==> src/rtl/ex_div_unit.sv <==
// Iterative restoring divider for RV32M DIV/DIVU/REM/REMU in the EX stage.
// Optional build macro: EX_DIV_EARLY_OUT_EN (finish at once when |dividend| < |divisor|).
module ex_div_unit #(
  parameter int unsigned XLEN = 32
) (
  input  logic            CLK,
  input  logic            RESET,
  input  logic            START,
  input  logic [2:0]      FUNC3,
  input  logic [XLEN-1:0] DATA1,
  input  logic [XLEN-1:0] DATA2,
  output logic            BUSYWAIT,
  output logic [XLEN-1:0] RESULT,
  output logic            DONE
);

  localparam int unsigned CntW = $clog2(XLEN);

  typedef enum logic [1:0] {StIdle, StCalc, StFixup, StDone} state_e;

  state_e            r_state, w_state_next;
  logic [XLEN-1:0]   r_quo;
  logic [XLEN-1:0]   r_divisor;
  logic [XLEN:0]     r_rem;
  logic [CntW-1:0]   r_count;
  logic              r_rem_sel;
  logic              r_qneg;
  logic              r_rneg;
  logic [XLEN-1:0]   r_result;

  // Codes without FUNC3[2] set decode as DIVU.
  logic              w_signed, w_rem_sel;
  logic [XLEN-1:0]   w_abs1, w_abs2;
  logic              w_div_zero, w_ovf, w_early, w_short;
  logic [XLEN-1:0]   w_short_res;
  logic [XLEN:0]     w_rem_shift, w_diff;
  logic              w_ge;
  logic [XLEN-1:0]   w_quo_fix, w_rem_fix;
  logic              w_last;
  logic              w_unused_rem_msb;

  assign w_signed   = FUNC3[2] & ~FUNC3[0];
  assign w_rem_sel  = FUNC3[2] & FUNC3[1];
  assign w_abs1     = (w_signed && DATA1[XLEN-1]) ? -DATA1 : DATA1;
  assign w_abs2     = (w_signed && DATA2[XLEN-1]) ? -DATA2 : DATA2;
  assign w_div_zero = (DATA2 == '0);
  assign w_ovf      = w_signed && (DATA1 == {1'b1, {(XLEN-1){1'b0}}}) && (&DATA2);

`ifdef EX_DIV_EARLY_OUT_EN
  assign w_early    = (w_abs1 < w_abs2);
`else
  assign w_early    = 1'b0;
`endif

  assign w_short    = w_div_zero | w_ovf | w_early;

  always_comb begin
    w_short_res = '0;
    if (w_div_zero) begin
      w_short_res = w_rem_sel ? DATA1 : '1;
    end else if (w_ovf) begin
      w_short_res = w_rem_sel ? '0 : DATA1;
    end else begin
      w_short_res = w_rem_sel ? DATA1 : '0;
    end
  end

  // Partial remainder stays below the divisor, so the top bit of the XLEN+1 diff is the borrow.
  assign w_rem_shift      = {r_rem[XLEN-1:0], r_quo[XLEN-1]};
  assign w_diff           = w_rem_shift - {1'b0, r_divisor};
  assign w_ge             = ~w_diff[XLEN];
  assign w_unused_rem_msb = r_rem[XLEN];
  assign w_last           = (r_count == CntW'(XLEN - 1));

  assign w_quo_fix = r_qneg ? -r_quo : r_quo;
  assign w_rem_fix = r_rneg ? -r_rem[XLEN-1:0] : r_rem[XLEN-1:0];

  always_comb begin
    w_state_next = r_state;
    BUSYWAIT     = 1'b0;
    DONE         = 1'b0;
    unique case (r_state)
      StIdle: begin
        BUSYWAIT = START;
        if (START) begin
          w_state_next = w_short ? StDone : StCalc;
        end
      end
      StCalc: begin
        BUSYWAIT = 1'b1;
        if (w_last) begin
          w_state_next = StFixup;
        end
      end
      StFixup: begin
        BUSYWAIT     = 1'b1;
        w_state_next = StDone;
      end
      StDone: begin
        DONE         = 1'b1;
        w_state_next = StIdle;
      end
      default: w_state_next = StIdle;
    endcase
  end

  always_ff @(posedge CLK) begin
    if (RESET) begin
      r_state   <= StIdle;
      r_quo     <= '0;
      r_divisor <= '0;
      r_rem     <= '0;
      r_count   <= '0;
      r_rem_sel <= 1'b0;
      r_qneg    <= 1'b0;
      r_rneg    <= 1'b0;
      r_result  <= '0;
    end else begin
      r_state <= w_state_next;
      unique case (r_state)
        StIdle: begin
          if (START) begin
            r_quo     <= w_abs1;
            r_divisor <= w_abs2;
            r_rem     <= '0;
            r_count   <= '0;
            r_rem_sel <= w_rem_sel;
            r_qneg    <= w_signed & (DATA1[XLEN-1] ^ DATA2[XLEN-1]);
            r_rneg    <= w_signed & DATA1[XLEN-1];
            if (w_short) begin
              r_result <= w_short_res;
            end
          end
        end
        StCalc: begin
          r_rem   <= w_ge ? w_diff : w_rem_shift;
          r_quo   <= {r_quo[XLEN-2:0], w_ge};
          r_count <= r_count + CntW'(1);
        end
        StFixup: begin
          r_result <= r_rem_sel ? w_rem_fix : w_quo_fix;
        end
        default: ;
      endcase
    end
  end

  assign RESULT = r_result;

endmodule

==> config.mk <==
export PLATFORM = asap7
export DESIGN_NAME = ex_div_unit
export DESIGN_NICKNAME = d
export VERILOG_FILES = /design/src/rtl/ex_div_unit.sv
export SDC_FILE = /design/constraint.sdc
export NUM_CORES = 1
export LEC_CHECK = 0
export BUFFER_PORTS_ARGS = -buffer_cell BUFx2_ASAP7_75t_R
export CORE_MARGIN = 0.75
export CORE_UTILIZATION = 30
export CORNER = WC
export CTS_CLUSTER_DIAMETER = 10
export DETAILED_ROUTE_END_ITERATION = 7
export GPL_TIMING_DRIVEN = 0
export PLACE_DENSITY = 0.6
export SYNTH_ARGS = -nofsm -noshare
export SYNTH_HDL_FRONTEND = slang
export SYNTH_SLANG_ARGS = --single-unit
==> constraint.sdc <==
# times in ps, capacitances in fF
create_clock -name CLK -period 1324 [get_ports CLK]
set_input_delay 132.4 -clock CLK [delete_from_list [all_inputs] [get_ports CLK]]
set_output_delay 132.4 -clock CLK [all_outputs]
set_load 5 [all_outputs]
==> results.ini, run 1 <==
[status]
outcome=finished clean

[synthesis]
synth_area_um2=181
synth_ff_type=DFFHQNx1
synth_xor_area_share_pct=16.0
synthAdderAreaFrac_pct=0.837
yosysSeqAreaShare_pct=22.2
synth_compound_area_share_pct=28.5
synth_comb_area_leader=compound AO/OA/AOI/OAI gates
synth_area_per_cell_um2=0.120
synthArstFlopShare_pct=0
syn-num-nets=1583
ys_ff_latch=138
yosys-top-cells-area=DFFHQNx1 22%, XNOR2x2 13%, AO21x1 8.0%
synth.top_cell.area_share_pct=22.2
synth_cell_types=37
synthCells=1512
synth_top_cell_by_area=DFFHQNx1
synth-simple-area-share_pct=23.0
yosys_warnings=1

[clock_tree]
h-tree-depth=4
clkTransAtPathRegs_ps=19
root_buffer=BUFx8
cts_inserted_buffers=17
cts.sinks=138
postCtsHoldBufs=0
clk_latency_ps=124
cts_resized=0
clock_path_buffers=2
tritoncts=built
cts_setup_buffers=0

[timing]
finalClockSkew_ps=16.8
finalSetupTns_ps=0
maxSlewHeadroom_pct=48.3
slew_viol_final=0
worst_pin_slew_ps=165
clock.fmax_mhz=1130
fin_crit_ps=888
fin_crit_sh_pct=67.0
setup_viol=0
rsz0062_at_grt=false
finalHoldViolCount=0
timing.hold.ws_ps=65.3

[die]
num_rows=90
boundaryPins=104
initial_core_util_pct=30.4
die_width_um=26.1
core_um2=597
fp.dieH_um=26.1
die_area_um2=680

[critical_path]
crit_path_frequent_cell=BUFx2
path_buf_inv=5
path_cells=BUFx2, INVx1, FAx1, NOR2x1, MAJx2, OA21x2, OAI21x1, AOI21x1, OR5x1, AND3x1, BUFx2, BUFx2, NAND3x1, AO32x1, BUFx2
critPathCaptureType=register
required_ps=1420
worstSetupPathType=reg -> reg
crit_arrival_ps=984
cp_slowest_cell=OR5x1
critPathTopFamily=buffers and inverters
startpoint_type=register
critPathMaxFanout=10
max_stage_delay_ps=87

[routing]
first_iter_violations=296
drtAntennaViolNets=0
viasPerCell=8.01
wirelength_mm=5.14
firstDrtPassIters=4
drc_errors=0
via_count=14600
routedWlPerCell_um=2.81

[layout]
drive_gt1_share_pct=50.9
layout.area.seq_um2=40.2
final_common_cell=BUFx2
design_area_um2=203
n_antenna_cell=0
nFillCells=2881
final_nets=1705
multi_input_area_um2=124
areaGrowthSynthToFinish_pct=11.9
layout_common_cells=279 x BUFx2, 165 x AO21x1, 142 x XNOR2x2, 138 x DFFHQNx1, 120 x AND2x2

[grt]
grt_pass1_wl_mm=7.46
grt_pass1_vias=12800
grt.total_usage_pct=9.03
gr-total-overflow=0
grt_max_degree=17

[power_and_ir_drop]
pwr-share-seq_pct=29.9
p_int_mw=0.276
swShare_pct=29.6
total_power_mw=0.395
ir_drop_mv=0.868
p_leak_nw=2830
power_density_mw_per_mm2=1950
pwr-share-comb_pct=31.7
clkPwrFrac_pct=38.4
p_switching_mw=0.117

[worst_hold_path]
min_path_type=in -> reg

[placement]
dpl-instance-area_um2=194
io_buffers=103
routabilityCongestion=0.595
dp_hpwl_mm=4.21

[flow_run]
drv_cap=0

per-layer routing:
metal / vias up / share of wire, % / routed length, um / global-route usage (%)
M3: 840 / 47 / 2440 / 17.9
M6: 0 / 0 / 0 / 0
M4: 127 / 8.8 / 450 / 2.18
M7: - / 0 / 0 / 0
M1: 5527 / - / - / -
M5: 0 / 2.5 / 126 / 1.96
M2: 8142 / 41 / 2120 / 21.7
synthesized netlist by cell type, types with 13 or more instances:
master	instances
AND2x2	120
AND3x1	61
AND4x1	24
AO21x1	165
AO32x1	42
AOI21x1	17
BUFx2	176
DFFHQNx1	138
INVx1	93
NAND2x1	61
NAND3x1	13
NOR2x1	55
OA211x2	71
OA21x2	64
OA222x2	28
OAI21x1	24
OR2x2	35
OR3x1	58
XNOR2x2	142
XOR2x2	39
state kept, by name, summed over array words and instances, names as in the netlist:
signal	cells
r_rem	32
r_divisor	32
r_count	5
r_quo	32
RESULT	32
r_rem_sel	1
r_state	2
r_qneg	1
r_rneg	1
area by class of cell:
cell class,instances,area share [%]
repair buffers,103,3.70
clock buffers,26,3.90
well taps,180,2.59
clock inverters,6,0.403
flip-flops and latches,138,19.9
plain buffers,179,6.46
inverters,93,2.01
multi-input cells,1102,61.1
worst min-delay path, stage by stage:
cell and delay [ps]:
BUFx2 23, XNOR2x2 35, AOI21x1 12
power by group through the flow:
stage	clock network, mW	logic (mW)	registers (mW)
2_1_floorplan	0	0.103	0.119
3_3_place_gp	0	0.124	0.121
3_5_place_dp	0	0.124	0.121
4_1_cts	0.153	0.125	0.118
5_1_grt	0.156	0.130	0.119
6_report	0.152	0.125	0.118
cells by family (layout without fill, tap and decap cells):
logic type                 Yosys count  after routing
buffers and inverters              272            407
DFF                                138            138
xor gates and xnor gates           181            181
adders and majority gates           11             11
and+or+nand+nor                    453            453
AOI/OAI and AO/OA                  457            457
path summary, 6_finish.rpt:
kind                                              start                    endpoint  slack [ps]  cells after the start
worst max-delay path              r_rem[0]$_SDFFE_PP0P_      r_rem[27]$_SDFFE_PP0P_         436                     15
worst min-delay path                          DATA2[20]  r_divisor[20]$_SDFFE_PP0P_          65                      3
worst max register to register    r_rem[0]$_SDFFE_PP0P_      r_rem[27]$_SDFFE_PP0P_         436                     15
worst min register to register  r_count[2]$_SDFFE_PP0P_     r_count[2]$_SDFFE_PP0P_         106                      2
per-stage QoR:
| step | util, % | setup WS, ps | cells |
|---|---|---|---|
| floorplan | - | 567 | 1512 |
| global placement | 32.5 | 456 | 1795 |
| detailed placement | 32.5 | 455 | 1795 |
| CTS | 33.9 | 451 | 1827 |
| global route | 33.9 | 417 | 1827 |
| finish | 33.9 | 436 | 1827 |
Power figures use the tool's default switching activity.
==> run 2, diff against run 1 <==
Clock period 1324 ps to 890 ps, I/O delays scaled along.
==> run 2 against run 1 <==
  * Register-to-register slack got worse by 410 ps
  * Worst hold slack got worse by 43 ps
  * Die area did not move
  * Cell area barely moved
  * Core utilization barely moved
  * Critical endpoint unchanged
==> results.ini, run 2 (same netlist as run 1, synthesis figures left out) <==
[timing]
worst_pin_slew_ps=164
setup_viol=0
finalClockSkew_ps=17.1
clock.fmax_mhz=1160
fin_crit_ps=864
rsz0062_at_grt=false
slew_viol_final=0
maxSlewHeadroom_pct=48.6
finalHoldViolCount=0
fin_crit_sh_pct=97.1
finalSetupTns_ps=0
setup_ws_ps=26.1
timing.hold.ws_ps=22.4

[clock_tree]
clkTransAtPathRegs_ps=19
cts.sinks=138
postCtsHoldBufs=0
clock_path_buffers=2
root_buffer=BUFx8
clk_latency_ps=125
tritoncts=built
h-tree-depth=4
cts_inserted_buffers=17

[worst_hold_path]
hp-start=DATA2[20]
hold_depth=3
min_to=r_divisor[20]$_SDFFE_PP0P_
min_path_type=in -> reg

[power_and_ir_drop]
p_leak_nw=2830
ir_drop_mv=1.29
power_density_mw_per_mm2=2890

[critical_path]
critPathMaxFanout=10
r2r-start=r_rem[0]$_SDFFE_PP0P_
path_cells=BUFx2, INVx1, FAx1, NOR2x1, MAJx2, OA21x2, OAI21x1, AOI21x1, OR5x1, AND3x1, BUFx2, BUFx2, AO21x1, AO32x1, BUFx2
reg2reg_depth=15
startpoint_type=register
critPathCaptureType=register
path_buf_inv=5
max_stage_delay_ps=87
cp_slowest_cell=OR5x1
required_ps=999
crit_arrival_ps=973
regToRegSetupSlack_ps=26
crit_path_frequent_cell=BUFx2
rr_endpoint=r_rem[27]$_SDFFE_PP0P_
critPathTopFamily=buffers and inverters
worstSetupPathType=reg -> reg

[die]
core_um2=597
fp.dieH_um=26.1
boundaryPins=104
die_area_um2=680
die_width_um=26.1
num_rows=90
initial_core_util_pct=30.4

[placement]
routabilityCongestion=0.595
dp_slack_ps=21.0
dp_hpwl_mm=4.21
dpl-instance-area_um2=194
io_buffers=103

[flow_run]
drv_cap=0

[layout]
multi_input_area_um2=124
nFillCells=2880
layout_common_cells=279 x BUFx2, 165 x AO21x1, 142 x XNOR2x2, 138 x DFFHQNx1, 120 x AND2x2
final_common_cell=BUFx2
drive_gt1_share_pct=51.0
fin_util_pct=34.0
layout.area.seq_um2=40.2
final_nets=1706
n_antenna_cell=0
areaGrowthSynthToFinish_pct=11.9
design_area_um2=203

[routing]
wl_m3_mm=2.44
dr_wl_m4_um=473
routedWlPerCell_um=2.81
firstDrtPassIters=4
wl_m2_mm=2.10
viasPerCell=8.01
drtAntennaViolNets=0
wirelength_mm=5.14
first_iter_violations=352
via_count=14700
drc_errors=0

[grt]
grt.total_usage_pct=9.03
gr-total-overflow=0
grt_pass1_wl_mm=7.46
grt_pass1_vias=12800
grt_max_degree=17

[status]
outcome=finished clean

-- run 2: cell types whose count changed in the layout (fill, tap and decap cells not counted) --
cell   delta
BUFx3     +1
-- run 2: repair_timing --
action,in CTS,in global routing
gates resized for setup,0,1
setup endpoints to repair,0,9
setup buffers,0,1
-- run 2: layout make-up --
| cell class | count | share of cell area [%] |
|---|---|---|
| tap | 180 | 2.59 |
| timing repair buffer | 104 | 3.74 |
| clock inverter | 6 | 0.403 |
| multi-input combinational | 1102 | 61.1 |
| sequential | 138 | 19.8 |
| inverter | 93 | 2.01 |
| buffer | 179 | 6.46 |
| clock buffer | 26 | 3.90 |
-- run 2: power breakdown --
group | switching (mW) | total [mW] | leakage, nW | internal, mW
registers | 0.0132 | 0.176 | 366 | 0.162
clock network | 0.0714 | 0.225 | 183 | 0.154
logic | 0.0891 | 0.186 | 2280 | 0.0942
total | 0.174 | 0.587 | 2830 | 0.410
-- run 2: tightest hold or removal path, cell delays in order --
cell     delay (ps)
BUFx2            23
XNOR2x2          35
AOI21x1          12
-- run 2: stage by stage --
| step | instances | total power [mW] |
|---|---|---|
| floorplan | 1512 | 0.329 |
| global placement | 1795 | 0.362 |
| detailed placement | 1795 | 0.363 |
| CTS | 1827 | 0.587 |
| global route | 1828 | 0.601 |
| finish | 1828 | 0.587 |
-- run 2: worst max path at each step --
stage                          startpoint                      to  slack [ps]  depth (start not counted)
floorplan           r_rem[0]$_SDFFE_PP0P_  r_rem[14]$_SDFFE_PP0P_         143                         15
global placement    r_rem[0]$_SDFFE_PP0P_  r_rem[27]$_SDFFE_PP0P_          27                         15
detailed placement  r_rem[0]$_SDFFE_PP0P_  r_rem[30]$_SDFFE_PP0P_          21                         15
CTS                 r_rem[0]$_SDFFE_PP0P_  r_rem[27]$_SDFFE_PP0P_          17                         15
global route        r_rem[0]$_SDFFE_PP0P_  r_rem[27]$_SDFFE_PP0P_           6                         15
finish              r_rem[0]$_SDFFE_PP0P_  r_rem[27]$_SDFFE_PP0P_          26                         15
-- run 2: layer usage --
metal / GRT usage (%) / part of all wire (%)
M2: 21.7 / 41
M3: 17.9 / 47
M4: 2.18 / 9.2
M5: 1.96 / 2.4
M6: 0 / 0
M7: 0 / 0
==> run 3, diff against run 2 <==
Settings changed: CAP_MARGIN from default to 20, PLACE_DENSITY 0.6 to 0.58, SETUP_SLACK_MARGIN from default to 15.0.
==> run 3 against run 2 <==
  * Clock-buffer cell count up 1
  * Cell area is 0.10% higher
  * Sequential cell count unchanged
  * Non-clock buffer count fell by 1
  * Die area unchanged
  * Clock skew up 9.1 ps
  * Fmax rose by 1.6%
  * Combinational power is essentially flat
  * Largest power group unchanged
  * Core utilization about the same
  * Sequential share of layout area about the same
  * Sequential power is essentially flat
  * Clock power increased by 6%
==> results.ini, run 3 (same netlist as run 1, synthesis figures left out) <==
[die]
fp.dieH_um=26.1
core_um2=597
die_area_um2=680
initial_core_util_pct=30.4
die_width_um=26.1
num_rows=90
boundaryPins=104

[timing]
maxSlewHeadroom_pct=44.7
slew_viol_final=0
finalClockSkew_ps=26.1
fin_crit_ps=850
fin_crit_sh_pct=95.5
worst_pin_slew_ps=177
clock.fmax_mhz=1180
finalHoldViolCount=0
finalSetupTns_ps=0
rsz0062_at_grt=false
setup_viol=0

[clock_tree]
h-tree-depth=4
root_buffer=BUFx8
postCtsHoldBufs=0
clk_latency_ps=130
tritoncts=built
cts_setup_buffers=0
clkTransAtPathRegs_ps=20
clock_path_buffers=2
cts_inserted_buffers=17
cts.sinks=138

[grt]
grt_pass1_wl_mm=7.56
grt_pass1_vias=12800
gr-total-overflow=0
grt_max_degree=17
grt.total_usage_pct=9.18

[routing]
drc_errors=0
firstDrtPassIters=4
via_count=14700
routedWlPerCell_um=2.86
wirelength_mm=5.22
viasPerCell=8.06
first_iter_violations=355
drtAntennaViolNets=0

[placement]
io_buffers=103
routabilityCongestion=0.603
dp_hpwl_mm=4.24

[layout]
n_antenna_cell=0
final_nets=1705
final_common_cell=BUFx2
drive_gt1_share_pct=51.0
layout_common_cells=276 x BUFx2, 165 x AO21x1, 142 x XNOR2x2, 138 x DFFHQNx1, 120 x AND2x2
areaGrowthSynthToFinish_pct=12.0

[critical_path]
critPathCaptureType=register
critPathMaxFanout=10
startpoint_type=register
r2r-start=r_rem[0]$_SDFFE_PP0P_
reg2reg_depth=15
crit_arrival_ps=940
required_ps=980
worstSetupPathType=reg -> reg
regToRegSetupSlack_ps=40
rr_endpoint=r_rem[30]$_SDFFE_PP0P_

[worst_hold_path]
hold_depth=3
min_path_type=in -> reg
min_to=r_divisor[20]$_SDFFE_PP0P_
hp-start=DATA2[20]

[status]
outcome=finished clean

[flow_run]
drv_cap=0

[power_and_ir_drop]
p_leak_nw=2840
power_density_mw_per_mm2=2950
ir_drop_mv=1.36
total_power_mw=0.599

## run 3: changes by cell type in the layout (fill, tap and decap cells not counted)
cell          previous run  this run
BUFx10                   3         4
BUFx2                  279       276
BUFx24                   4         5
BUFx3                    4         6
BUFx4f                   2         1
CKINVDCx5p33             1         0
INVx1                   93        92
INVx2                    0         1
INVx3                    2         1
INVx5                    0         1
## run 3: how the worst max path moves through the flow
stage	start	endpoint	slack [ps]	depth (start not counted)
CTS	r_rem[0]$_SDFFE_PP0P_	r_rem[30]$_SDFFE_PP0P_	16	15
finish	r_rem[0]$_SDFFE_PP0P_	r_rem[30]$_SDFFE_PP0P_	40	15
global route	r_rem[0]$_SDFFE_PP0P_	r_rem[30]$_SDFFE_PP0P_	16	15
global placement	r_rem[0]$_SDFFE_PP0P_	r_rem[27]$_SDFFE_PP0P_	20	15
floorplan	r_rem[0]$_SDFFE_PP0P_	r_rem[14]$_SDFFE_PP0P_	143	15
detailed placement	r_rem[0]$_SDFFE_PP0P_	r_rem[30]$_SDFFE_PP0P_	18	15
## run 3: worst max-delay path: stages (launching register included)
cell and delay (ps):
DFFHQNx1 72, BUFx2 50, INVx2 32, FAx1 74, NOR2x1 39, MAJx2 54, OA21x2 45, OAI21x1 33
AOI21x1 37, OR5x1 87, AND3x1 57, BUFx3 60, BUFx3 60, NAND3x1 34, AO32x1 40, BUFx2 29
## run 3: through the flow
| step | setup WS [ps] | hold WS, ps | cells | cell area, um2 | utilization [%] |
|---|---|---|---|---|---|
| after CTS | 16.1 | 23.4 | 1827 | 203 | 34.0 |
| after detailed placement | 17.7 | 105 | 1795 | 194 | 32.5 |
| after floorplan | 143 | 101 | 1512 | 181 | - |
| final | 39.9 | 29.5 | 1827 | 203 | 34.0 |
| after global routing | 15.6 | 23.9 | 1827 | 203 | 34.0 |
| after global placement | 20.0 | 103 | 1795 | 194 | 32.5 |
## run 3: area by class of cell
| cell class | count | area [um2] |
|---|---|---|
| clock buffer | 27 | 8.43 |
| timing repair buffer | 103 | 7.51 |
| clock inverter | 5 | 0.525 |
| sequential | 138 | 40.2 |
| inverter | 93 | 4.08 |
| tap | 180 | 5.25 |
| fill | 2852 | 394 |
| buffer | 179 | 13.1 |
| multi-input combinational | 1102 | 124 |
## run 3: timing repair
item / in CTS / in global routing
resized for setup: 0 / 4
setup endpoints to repair: 3 / 15
pin swaps: 1 / 1
## run 3: power by group
group	switching [mW]	internal [mW]	total (mW)
Combinational	0.0897	0.0941	0.186
Clock	0.0725	0.165	0.238
Sequential	0.0131	0.162	0.175
## run 3: metal layers
layer  global-route usage [%]  wire, um  up-vias
M7                          0         0        -
M6                          0         3        0
M4                       2.30       451      146
M1                          -         -     5527
M5                       2.16       130        2
M3                       18.3      2490      864
M2                       21.8      2140     8186
